### config.mk
export PLATFORM = ihp-sg13g2
export DESIGN_NAME = rotary_dev_flat
export DESIGN_NICKNAME = d
export VERILOG_FILES = /design/src/rtl/rotary_dev_pkg.sv /design/src/rtl/rotary_dev_if.sv /design/src/rtl/rot_debounce.sv /design/src/rtl/rotary_dev.sv /design/src/flat_wrapper.sv
export SDC_FILE = /design/constraint.sdc
export NUM_CORES = 1
export LEC_CHECK = 0
export BUFFER_PORTS_ARGS = -buffer_cell sg13g2_buf_1
export CAP_MARGIN = 20
export CORE_MARGIN = 20
export CORE_UTILIZATION = 45
export DETAILED_ROUTE_END_ITERATION = 10
export PLACE_DENSITY = 0.71
export SLEW_MARGIN = 20
export SYNTH_ARGS = -nofsm -noshare
export SYNTH_HDL_FRONTEND = slang
export SYNTH_SLANG_ARGS = --single-unit
### constraint.sdc
create_clock -name clk -period 1.8 [get_ports clk]
set_clock_uncertainty 0.15 [all_clocks]
set_input_delay 0.36 -clock clk [delete_from_list [all_inputs] [get_ports clk]]
set_output_delay 0.36 -clock clk [all_outputs]
set_load 0.01 [all_outputs]
### src/rtl/rotary_dev_pkg.sv
// Shared definitions for the rotary encoder decoder: status bit map,
// write-control bits, Gray-code states and the clockwise successor helper.
package rotary_dev_pkg;

  localparam int CNT_LSB   = 0;
  localparam int CNT_MSB   = 15;
  localparam int DIR_BIT   = 16;
  localparam int STEP_BIT  = 17;
  localparam int ERR_BIT   = 18;
  localparam int BTN_BIT   = 19;
  localparam int PRESS_BIT = 20;

  localparam int WR_LOAD = 31;
  localparam int WR_CLR  = 30;

  typedef enum logic [1:0] {
    GRAY_00 = 2'b00,
    GRAY_01 = 2'b01,
    GRAY_11 = 2'b11,
    GRAY_10 = 2'b10
  } gray_e;

  // Clockwise order is 00 -> 01 -> 11 -> 10 -> 00.
  function automatic gray_e cwNext(gray_e g);
    case (g)
      GRAY_00: return GRAY_01;
      GRAY_01: return GRAY_11;
      GRAY_11: return GRAY_10;
      default: return GRAY_00;
    endcase
  endfunction

endpackage

### src/rtl/rotary_dev_if.sv
// CPU-side bus of the rotary decoder: write strobe, write data, status read.
interface rotary_dev_if;
  logic        we8;
  logic [31:0] d;
  logic [31:0] q;

  modport master (output we8, output d, input q);
  modport slave  (input we8, input d, output q);
endinterface

### src/rtl/rot_debounce.sv
// One encoder pin: two-flop synchroniser followed by a stability filter.
// The filtered level follows the synced pin only after it has disagreed
// for DEBOUNCE_CYCLES consecutive clocks; any agreeing sample restarts.
module rot_debounce #(
  parameter logic [15:0] DEBOUNCE_CYCLES = 16'd5000
) (
  input  logic clk,
  input  logic reset,
  input  logic pin_i,
  output logic level_o
);

  logic        sync1_q, sync2_q;
  logic        level_q, level_d;
  logic [15:0] cnt_q, cnt_d;

  // Count consecutive disagreeing samples and accept the new level on the last one.
  always_comb begin
    level_d = level_q;
    cnt_d   = cnt_q;
    if (sync2_q == level_q) begin
      cnt_d = '0;
    end else if (cnt_q >= DEBOUNCE_CYCLES - 16'd1) begin
      level_d = sync2_q;
      cnt_d   = '0;
    end else begin
      cnt_d = cnt_q + 16'd1;
    end
  end

  // Synchroniser and filter registers, cleared by the active-low reset.
  always_ff @(posedge clk or negedge reset) begin
    if (!reset) begin
      sync1_q <= 1'b0;
      sync2_q <= 1'b0;
      level_q <= 1'b0;
      cnt_q   <= '0;
    end else begin
      sync1_q <= pin_i;
      sync2_q <= sync1_q;
      level_q <= level_d;
      cnt_q   <= cnt_d;
    end
  end

  assign level_o = level_q;

endmodule

### src/rtl/rotary_dev.sv
// Memory-mapped quadrature rotary encoder: debounced A/B/button, Gray decode,
// substep accumulator, wrapping signed count, sticky flags and CPU write port.
module rotary_dev
  import rotary_dev_pkg::*;
#(
  parameter logic [15:0] DEBOUNCE_CYCLES  = 16'd5000,
  parameter int          STEPS_PER_DETENT = 4
) (
  input  logic          clk,
  input  logic          reset,
  rotary_dev_if.slave   bus,
  input  logic          rot_a,
  input  logic          rot_b,
  input  logic          rot_center
);

  localparam logic signed [3:0] ACC_TOP = 4'(STEPS_PER_DETENT);

  logic aFilt, bFilt, btnFilt;

  rot_debounce #(.DEBOUNCE_CYCLES(DEBOUNCE_CYCLES)) uDebA (
    .clk(clk), .reset(reset), .pin_i(rot_a), .level_o(aFilt));
  rot_debounce #(.DEBOUNCE_CYCLES(DEBOUNCE_CYCLES)) uDebB (
    .clk(clk), .reset(reset), .pin_i(rot_b), .level_o(bFilt));
  rot_debounce #(.DEBOUNCE_CYCLES(DEBOUNCE_CYCLES)) uDebC (
    .clk(clk), .reset(reset), .pin_i(rot_center), .level_o(btnFilt));

  gray_e              gray_q, gray_d, curAb;
  logic               primed_q, primed_d;
  logic signed [3:0]  acc_q, acc_d, subStep, accSum;
  logic [15:0]        count_q, count_d;
  logic               dir_q, dir_d;
  logic               stepFlag_q, stepFlag_d;
  logic               errFlag_q, errFlag_d;
  logic               pressFlag_q, pressFlag_d;
  logic               btnLast_q;
  logic               errEvt, wrLoad, wrClr;
  logic               unusedBits;

  assign unusedBits = ^bus.d[29:16];
  assign wrLoad     = bus.we8 & bus.d[WR_LOAD];
  assign wrClr      = bus.we8 & bus.d[WR_CLR];

  // Decode the Gray transition, advance the accumulator and apply CPU writes.
  always_comb begin
    gray_d      = gray_q;
    primed_d    = 1'b1;
    acc_d       = acc_q;
    count_d     = count_q;
    dir_d       = dir_q;
    stepFlag_d  = stepFlag_q;
    errFlag_d   = errFlag_q;
    pressFlag_d = pressFlag_q;
    subStep     = 4'sd0;
    errEvt      = 1'b0;
    curAb       = gray_e'({aFilt, bFilt});

    if (primed_q && (curAb != gray_q)) begin
      if (curAb == cwNext(gray_q)) begin
        subStep = 4'sd1;
      end else if (gray_q == cwNext(curAb)) begin
        subStep = -4'sd1;
      end else begin
        errEvt = 1'b1;
      end
    end
    gray_d = curAb;
    accSum = acc_q + subStep;

    if (wrClr) begin
      stepFlag_d  = 1'b0;
      errFlag_d   = 1'b0;
      pressFlag_d = 1'b0;
    end

    if (wrLoad) begin
      count_d = bus.d[CNT_MSB:CNT_LSB];
      acc_d   = 4'sd0;
    end else if (accSum == ACC_TOP) begin
      count_d    = count_q + 16'd1;
      dir_d      = 1'b1;
      stepFlag_d = 1'b1;
      acc_d      = 4'sd0;
    end else if (accSum == -ACC_TOP) begin
      count_d    = count_q - 16'd1;
      dir_d      = 1'b0;
      stepFlag_d = 1'b1;
      acc_d      = 4'sd0;
    end else begin
      acc_d = accSum;
    end

    if (errEvt) errFlag_d = 1'b1;
    if (btnFilt && !btnLast_q) pressFlag_d = 1'b1;
  end

  // Decoder state; the first clock after reset only adopts the filtered pins.
  always_ff @(posedge clk or negedge reset) begin
    if (!reset) begin
      gray_q      <= GRAY_00;
      primed_q    <= 1'b0;
      acc_q       <= 4'sd0;
      count_q     <= '0;
      dir_q       <= 1'b0;
      stepFlag_q  <= 1'b0;
      errFlag_q   <= 1'b0;
      pressFlag_q <= 1'b0;
      btnLast_q   <= 1'b0;
    end else begin
      gray_q      <= gray_d;
      primed_q    <= primed_d;
      acc_q       <= acc_d;
      count_q     <= count_d;
      dir_q       <= dir_d;
      stepFlag_q  <= stepFlag_d;
      errFlag_q   <= errFlag_d;
      pressFlag_q <= pressFlag_d;
      btnLast_q   <= btnFilt;
    end
  end

  // Status word assembled from the flops.
  always_comb begin
    bus.q                   = '0;
    bus.q[CNT_MSB:CNT_LSB]  = count_q;
    bus.q[DIR_BIT]          = dir_q;
    bus.q[STEP_BIT]         = stepFlag_q;
    bus.q[ERR_BIT]          = errFlag_q;
    bus.q[BTN_BIT]          = btnFilt;
    bus.q[PRESS_BIT]        = pressFlag_q;
  end

endmodule
### src/flat_wrapper.sv
// flat-port wrapper written by rule: the top's interface ports become plain ports
module rotary_dev_flat import rotary_dev_pkg::*;
#(
  parameter logic [15:0] DEBOUNCE_CYCLES  = 16'd5000,
  parameter int          STEPS_PER_DETENT = 4
)
  (clk, reset, rot_a, rot_b, rot_center, bus_we8, bus_d, bus_q);
  rotary_dev_if bus_i ();
  input  logic clk;
  input  logic reset;
  input  logic rot_a;
  input  logic rot_b;
  input  logic rot_center;
  input wire logic [$bits(bus_i.we8)-1:0] bus_we8;
  input wire logic [$bits(bus_i.d)-1:0] bus_d;
  output wire logic [$bits(bus_i.q)-1:0] bus_q;
  assign bus_i.we8 = bus_we8;
  assign bus_i.d = bus_d;
  assign bus_q = bus_i.q;
  rotary_dev #(.DEBOUNCE_CYCLES(DEBOUNCE_CYCLES), .STEPS_PER_DETENT(STEPS_PER_DETENT)) u_core (.clk(clk), .reset(reset), .bus(bus_i), .rot_a(rot_a), .rot_b(rot_b), .rot_center(rot_center));
endmodule
### ihp-sg13g2_excerpts/config.mk
# From ihp-sg13g2/config.mk (excerpt)
# The design's config.mk overrides what is set with ?=.
export DONT_USE_CELLS += \
sg13g2_lgcp_1 \
sg13g2_sighold \
sg13g2_slgcp_1 \
sg13g2_dfrbp_2
export MIN_ROUTING_LAYER    ?= Metal2
export MAX_ROUTING_LAYER    ?= Metal5
### ihp-sg13g2_excerpts/tech.lef
# From ihp-sg13g2/lef/sg13g2_tech.lef (excerpt)
LAYER Metal1
  TYPE ROUTING ;
  DIRECTION HORIZONTAL ;
  PITCH 0.42 ;
  WIDTH 0.16 ;
END Metal1
LAYER Metal2
  TYPE ROUTING ;
  DIRECTION VERTICAL ;
  PITCH 0.48 ;
  WIDTH 0.20 ;
END Metal2
LAYER Metal3
  TYPE ROUTING ;
  DIRECTION HORIZONTAL ;
  PITCH 0.42 ;
  WIDTH 0.20 ;
END Metal3
LAYER Metal4
  TYPE ROUTING ;
  DIRECTION VERTICAL ;
  PITCH 0.48 ;
  WIDTH 0.20 ;
END Metal4
LAYER Metal5
  TYPE ROUTING ;
  DIRECTION HORIZONTAL ;
  PITCH 0.42 ;
  WIDTH 0.20 ;
END Metal5
# From ihp-sg13g2/lef/sg13g2_stdcell.lef (excerpt)
SITE CoreSite
  CLASS CORE ;
  SIZE 0.48 BY 3.78 ;
END CoreSite
### ihp-sg13g2_excerpts/setRC.tcl
# From ihp-sg13g2/setRC.tcl (excerpt)
# kohm/um and pF/um, for estimates until the routed wires are extracted.
set_layer_rc -layer Metal2 -resistance 2.53519E-03 -capacitance 1.69121E-04
set_layer_rc -layer Metal3 -resistance 1.54329E-03 -capacitance 1.82832E-04
set_layer_rc -layer Metal4 -resistance 6.31424E-04 -capacitance 1.66454E-04
set_layer_rc -layer Metal5 -resistance 6.84051E-04 -capacitance 8.57431E-05
set_wire_rc -signal -resistance 2.07259E-03 -capacitance 1.73072E-04
set_wire_rc -clock -resistance 2.48603E-03 -capacitance 1.44812E-04
### ihp-sg13g2_excerpts/cells.lib
/* Excerpt of the cell library that the flow read, with its values unchanged. Cells: for some kinds
   of gate, the type with the most total area after synthesis. It also covers part of the worst
   setup path after layout. Some of that path's arcs have their delay table, with only the index
   points near the path's slews and loads. Where several tables fit an arc's edges, the slowest sets
   its delay; tables that set no delay on this path are left out. The other tables are samples, cut
   to their first index points. Everything else is left out. */
/* ihp-sg13g2/lib/sg13g2_stdcell_typ_1p20V_25C.lib */
library (sg13g2_stdcell_typ_1p20V_25C) {
  delay_model : table_lookup;
  capacitive_load_unit (1,pf);
  leakage_power_unit : "1pW";
  time_unit : "1ns";
  voltage_unit : "1V";
  nom_temperature : 25;
  nom_voltage : 1.2;
  operating_conditions (sg13g2_stdcell_typ_1p20V_25C) {
    process : 1;
    temperature : 25;
    voltage : 1.2;
  }
  lu_table_template (TIMING_DELAY_7x7ds1) {
    variable_1 : input_net_transition;
    variable_2 : total_output_net_capacitance;
  }
  power_lut_template (passive_POWER_7x1ds1) {
    variable_1 : input_transition_time;
  }
  cell (sg13g2_and3_1) {
    area : 12.7008;
    pin (X) {
      direction : "output";
      function : "(A*B*C)";
      timing () {
        related_pin : "C";
        timing_sense : positive_unate;
        timing_type : combinational;
        cell_rise (TIMING_DELAY_7x7ds1) {
          index_1 ("0.0966, 0.174");
          index_2 ("0.001, 0.0234, 0.039");
          values ( \
            "0.132, 0.208011, 0.252019", \
            "0.152779, 0.230248, 0.274508" \
          );
        }
      }
    }
    pin (A) {
      direction : "input";
      capacitance : 0.00253572;
    }
    pin (B) {
      direction : "input";
      capacitance : 0.00251441;
    }
    pin (C) {
      direction : "input";
      capacitance : 0.00252248;
    }
  }
  cell (sg13g2_buf_1) {
    area : 7.2576;
    pin (X) {
      direction : "output";
      function : "A";
      timing () {
        related_pin : "A";
        timing_sense : positive_unate;
        timing_type : combinational;
        cell_fall (TIMING_DELAY_7x7ds1) {
          index_1 ("0.0186, 0.0966");
          index_2 ("0.001, 0.0234, 0.039");
          values ( \
            "0.0526983, 0.107891, 0.142774", \
            "0.0854813, 0.142136, 0.177085" \
          );
        }
      }
    }
    pin (A) {
      direction : "input";
      capacitance : 0.00226339;
    }
  }
  cell (sg13g2_dfrbpq_1) {
    area : 48.9888;
    cell_leakage_power : 510.516;
    pin (Q) {
      direction : "output";
      function : "IQ";
    }
    pin (CLK) {
      direction : "input";
      capacitance : 0.00276968;
      internal_power () {
        rise_power (passive_POWER_7x1ds1) {
          index_1 ("0.0186, 0.0966, 0.174");
          values ( \
            "0.0110468, 0.0106605, 0.0106869" \
          );
        }
      }
    }
    pin (D) {
      direction : "input";
      capacitance : 0.00141962;
    }
    pin (RESET_B) {
      direction : "input";
      capacitance : 0.00508666;
    }
    ff (IQ,IQN) {
      clear : "RESET_B'";
      clocked_on : "CLK";
      next_state : "D";
    }
  }
  cell (sg13g2_nor2_1) {
    area : 7.2576;
    cell_leakage_power : 82.9235;
    pin (Y) {
      direction : "output";
      function : "!(A+B)";
    }
    pin (A) {
      direction : "input";
      capacitance : 0.00304068;
    }
    pin (B) {
      direction : "input";
      capacitance : 0.00291906;
    }
  }
  cell (sg13g2_nor4_2) {
    area : 21.7728;
    pin (Y) {
      direction : "output";
      function : "!(A+B+C+D)";
      timing () {
        related_pin : "C";
        timing_sense : negative_unate;
        timing_type : combinational;
        cell_rise (TIMING_DELAY_7x7ds1) {
          index_1 ("0.0186, 0.0966");
          index_2 ("0.001, 0.0468");
          values ( \
            "0.0914896, 0.366506", \
            "0.115165, 0.392629" \
          );
        }
      }
    }
    pin (A) {
      direction : "input";
      capacitance : 0.00575888;
    }
    pin (B) {
      direction : "input";
      capacitance : 0.00571716;
    }
    pin (C) {
      direction : "input";
      capacitance : 0.00567206;
    }
    pin (D) {
      direction : "input";
      capacitance : 0.00553397;
    }
  }
  cell (sg13g2_xor2_1) {
    area : 14.5152;
    cell_leakage_power : 184.817;
    pin (X) {
      direction : "output";
      function : "(A^B)";
      timing () {
        related_pin : "B";
        timing_sense : positive_unate;
        timing_type : combinational;
        when : "!A";
        cell_rise (TIMING_DELAY_7x7ds1) {
          index_1 ("0.0186, 0.0966, 0.174, 0.3294");
          index_2 ("0.001, 0.0234");
          values ( \
            "0.0748588, 0.203347", \
            "0.106176, 0.236836", \
            "0.127468, 0.258204", \
            "0.158904, 0.289961" \
          );
        }
      }
    }
    pin (A) {
      direction : "input";
      capacitance : 0.00574527;
    }
    pin (B) {
      direction : "input";
      capacitance : 0.00513561;
    }
  }
}
Cells and area after synthesis, for the excerpt's cell types --
Cells by type:
- dfrbpq_1 | number 76, area 3723.1 µm²
- nor2_1 | number 67, area 486.3 µm²
- xor2_1 | number 27, area 391.9 µm²
- buf_1 | number 33, area 239.5 µm²
- and3_1 | number 11, area 139.7 µm²
- nor4_2 | number 2, area 43.5 µm²
- other types (26) | number 249, area 2554.4 µm²
- total | number 465, area 7578.5 µm²

Worst setup path after layout, arc by arc --
Loads are pin plus wire capacitance. Wire resistance can move a delay away from a plain table lookup.
Start of the path: path type register to register, clock arrival at the launching flip-flop 0.3280 ns
Arcs:
- dfrbpq_1 | arc CLK to Q, transitions rise to rise, wire delay to the input 0.0000 ns, slew at the input 0.0320 ns, fanout 5, output load 0.0278 pF, arc delay 0.2403 ns
- xor2_1 | arc B to X, transitions rise to rise, wire delay to the input 0.0002 ns, slew at the input 0.1187 ns, fanout 2, output load 0.0106 pF, arc delay 0.1685 ns
- xnor2_1 | arc A to Y, transitions rise to rise, wire delay to the input 0.0001 ns, slew at the input 0.1131 ns, fanout 4, output load 0.0141 pF, arc delay 0.1665 ns
- and3_1 | arc C to X, transitions rise to rise, wire delay to the input 0.0001 ns, slew at the input 0.1500 ns, fanout 4, output load 0.0226 pF, arc delay 0.2204 ns
- a22oi_1 | arc B2 to Y, transitions rise to fall, wire delay to the input 0.0002 ns, slew at the input 0.1068 ns, fanout 2, output load 0.0064 pF, arc delay 0.0891 ns
- buf_2 | arc A to X, transitions fall to fall, wire delay to the input 0.0000 ns, slew at the input 0.0816 ns, fanout 8, output load 0.0442 pF, arc delay 0.1486 ns
- buf_1 | arc A to X, transitions fall to fall, wire delay to the input 0.0006 ns, slew at the input 0.0810 ns, fanout 6, output load 0.0240 pF, arc delay 0.1364 ns
- and2_1 | arc A to X, transitions fall to fall, wire delay to the input 0.0002 ns, slew at the input 0.0807 ns, fanout 1, output load 0.0063 pF, arc delay 0.0965 ns
- nor4_2 | arc C to Y, transitions fall to rise, wire delay to the input 0.0000 ns, slew at the input 0.0307 ns, fanout 1, output load 0.0038 pF, arc delay 0.1119 ns
End of the path: data arrival time 1.7078 ns, data required time 1.8416 ns, slack 0.1338 ns

==> qor.yml <==
taps: 0
grt_max_degree: 17
grt_pass1_vias: 3170
die_w_um: 170
vias: 3273
cp-start-kind: "flop"
leakagePower_nw: 529
nets: 576
synth.distinct_cells: 32
cts_setup_buffers: 0
start_util: 0.469
gp_congestion: 0.485
path_clk_slew_ns: 0.03
drv_cap: 0
fmax_mhz: 600
layout_commonest_cell: "buf_1"
pre_cts_ws_ns: 0.145
crit_fanout: 8
critPathRequiredTime_ns: 1.84
crit_arrival_ns: 1.71
drt-total-wl_mm: 12.2
hold_violations: 0
ir_drop_uv: 3740
antenna_found_initial: 0
multi_input_area_sq_mm: 0.00334
first_pass_iters: 4
yosys.area.top_type: "dfrbpq_1"
ff2ff_path_depth: 8
hold_depth: 0
clockBufferDepth: 2
numCtsBuffers: 17
critical_path_class: "flop to flop"
vias_per_cell: 6.06
r2r_end: "u_core.count_q[6]"
synth-seq-cells: 76
drv_slew: 0
ys_warn_count: 1
diodes: 0
numPortBuffers: 44
outcome: "finished with violations"
rows: 33
rsz0062_at_grt: "false"
synthCells: 465
dp_hpwl_mm: 9.65
r2r_start: "u_core.uDebB.level_o"
yosysTopAreaCellShare: 0.491
syn_area_per_cell_sq_um: 16.3
synth-compound-area-share: 0.0562
drc_errors: 0
min_path_type: "flop to flop"
root_buffer: "buf_4"
seq_area_frac_synth: 0.491
track_usage: 0.0580
max_slew_margin: 0.869
synth_xor_area_frac: 0.0900
hold_path_end: "u_core.uDebC.sync2_q"
final_cell_mix: "buf_1 (79), dfrbpq_1 (76), nor2_1 (67)"
fin_ws_ns: 0.134
yosys.area_share.simple: 0.261
clock-sinks: 76
finalCritPeriodShare: 0.926
core-area_sq_mm: 0.0162
min_from: "u_core.uDebC.sync1_q"
muxShareOfSynthArea: 0.0335
wire_per_inst_um: 22.6
dieArea_sq_mm: 0.0288
grt_pass1_wl_mm: 19.3
r2r_slack_ns: 0.13
endpoint_kind: "flop"
overflow: 0
synth.cell_area_sq_mm: 0.00758
die_y_um: 170
drive_gt1_frac: 0.0444
ys_top_cells_by_area: "dfrbpq_1 (49%), nor2_1 (6.4%), xor2_1 (5.2%), xnor2_1 (3.8%), nand3_1 (3.5%)"
max_slew.worst_pin.slew_ns: 0.330
drt_iter0_drc: 160
h-tree-depth: 4
nFillCells: 899
area_growth_pct: 10.2
synth_comb_area_leader: "simple AND/OR/NAND/NOR gates"
tritoncts: "built"
drv_fanout: 1
clock_latency_ns: 0.33
finalSetupTns_ns: 0
p_per_area_mw_per_mm2: 446
setup_viol: 0
ant_nets: 0
seqCellArea_sq_mm: 0.00372
total_power_w: 0.00373
post-route-min-period_ns: 1.67
ioPinCount: 70
violations: "max-fanout violations"
## worst max-delay path, cell delays in order (launching register included)
cell and delay [ns]:
dfrbpq_1 0.24, xor2_1 0.17, xnor2_1 0.17, and3_1 0.22
a22oi_1 0.09, buf_2 0.15, buf_1 0.14, and2_1 0.10
nor4_2 0.11
## layer usage
layer	vias up	routed length, um	global-route usage
Metal5	-	0	0
Metal4	0	371	0
Metal3	79	5010	0.0881
Metal2	1457	6800	0.152
Metal1	1737	-	-
## stage by stage
step                       util  area, sq um  instances  hold WS, ns
after global placement    0.488         7890        516       0.0364
after detailed placement  0.488         7890        516       0.0342
after floorplan               -         7650        475       0.0336
after CTS                 0.517         8360        540       0.0347
after global routing      0.517         8360        540       0.0183
final                     0.517         8360        540       0.0424
## flip-flops by register name (all words and copies together) (netlist names), 2 cells and up
signal / cells
u_core.acc_q: 4
u_core.count_q: 16
u_core.gray_q: 2
u_core.uDebA.cnt_q: 13
u_core.uDebB.cnt_q: 13
u_core.uDebC.cnt_q: 13
## area by class of cell
| type | count | area share |
|---|---|---|
| tie cells | 12 | 0.0104 |
| clock buffers | 17 | 0.0469 |
| flip-flops and latches | 76 | 0.446 |
| clock inverters | 4 | 0.00261 |
| multi-input cells | 324 | 0.400 |
| inverters | 20 | 0.0130 |
| repair buffers | 87 | 0.0817 |
## repair_timing
action / in CTS / in global routing
hold buffers: 3 / 0
setup endpoints to repair: 0 / 0
hold endpoints to repair: 3 / 0
gates resized for setup: 0 / 0
## worst max-delay path by stage
stage | from | end | slack (ns) | cells after the start
floorplan | u_core.uDebB.level_o | u_core.count_q[5] | 0.34 | 9
global placement | u_core.uDebA.level_o | u_core.count_q[14] | 0.17 | 8
detailed placement | u_core.uDebB.level_o | u_core.count_q[6] | 0.14 | 8
CTS | u_core.uDebB.level_o | u_core.count_q[6] | 0.13 | 8
global route | u_core.uDebB.level_o | u_core.count_q[6] | 0.02 | 8
finish | u_core.uDebB.level_o | u_core.count_q[6] | 0.13 | 8
## power breakdown
group          switching [W]  internal (W)  total (W)
sequential         0.0000444       0.00235    0.00239
combinational       0.000136     0.0000995   0.000236
clock               0.000429      0.000675    0.00111
## logic make-up (layout without fill, tap and decap cells)
kind of cell	Yosys count	after routing
buf+inv	63	128
other cells	2	12
compound gates	41	41
mux	14	14
flops	76	76
xor+xnor	47	47
simple gates	222	222
## Yosys cell counts
master / instances
nand3_1: 29
and3_1: 11
dfrbpq_1: 76
tielo: 1
buf_4: 2
and4_1: 5
xnor2_1: 20
and2_1: 13
xor2_1: 27
nand2_1: 33
nand3b_1: 4
o21ai_1: 15
buf_1: 33
nor2b_1: 10
mux2_1: 14
a221oi_1: 6
nor4_2: 2
a21oi_1: 11
buf_8: 1
nor4_1: 8
nor2_1: 67
or2_1: 6
nand4_1: 9
a21o_1: 3
nand2b_1: 8
or3_1: 2
a22oi_1: 6
tiehi: 1
inv_1: 20
buf_16: 1
nor3_1: 15
buf_2: 6
Note: power is estimated with default switching activity, not from simulation.
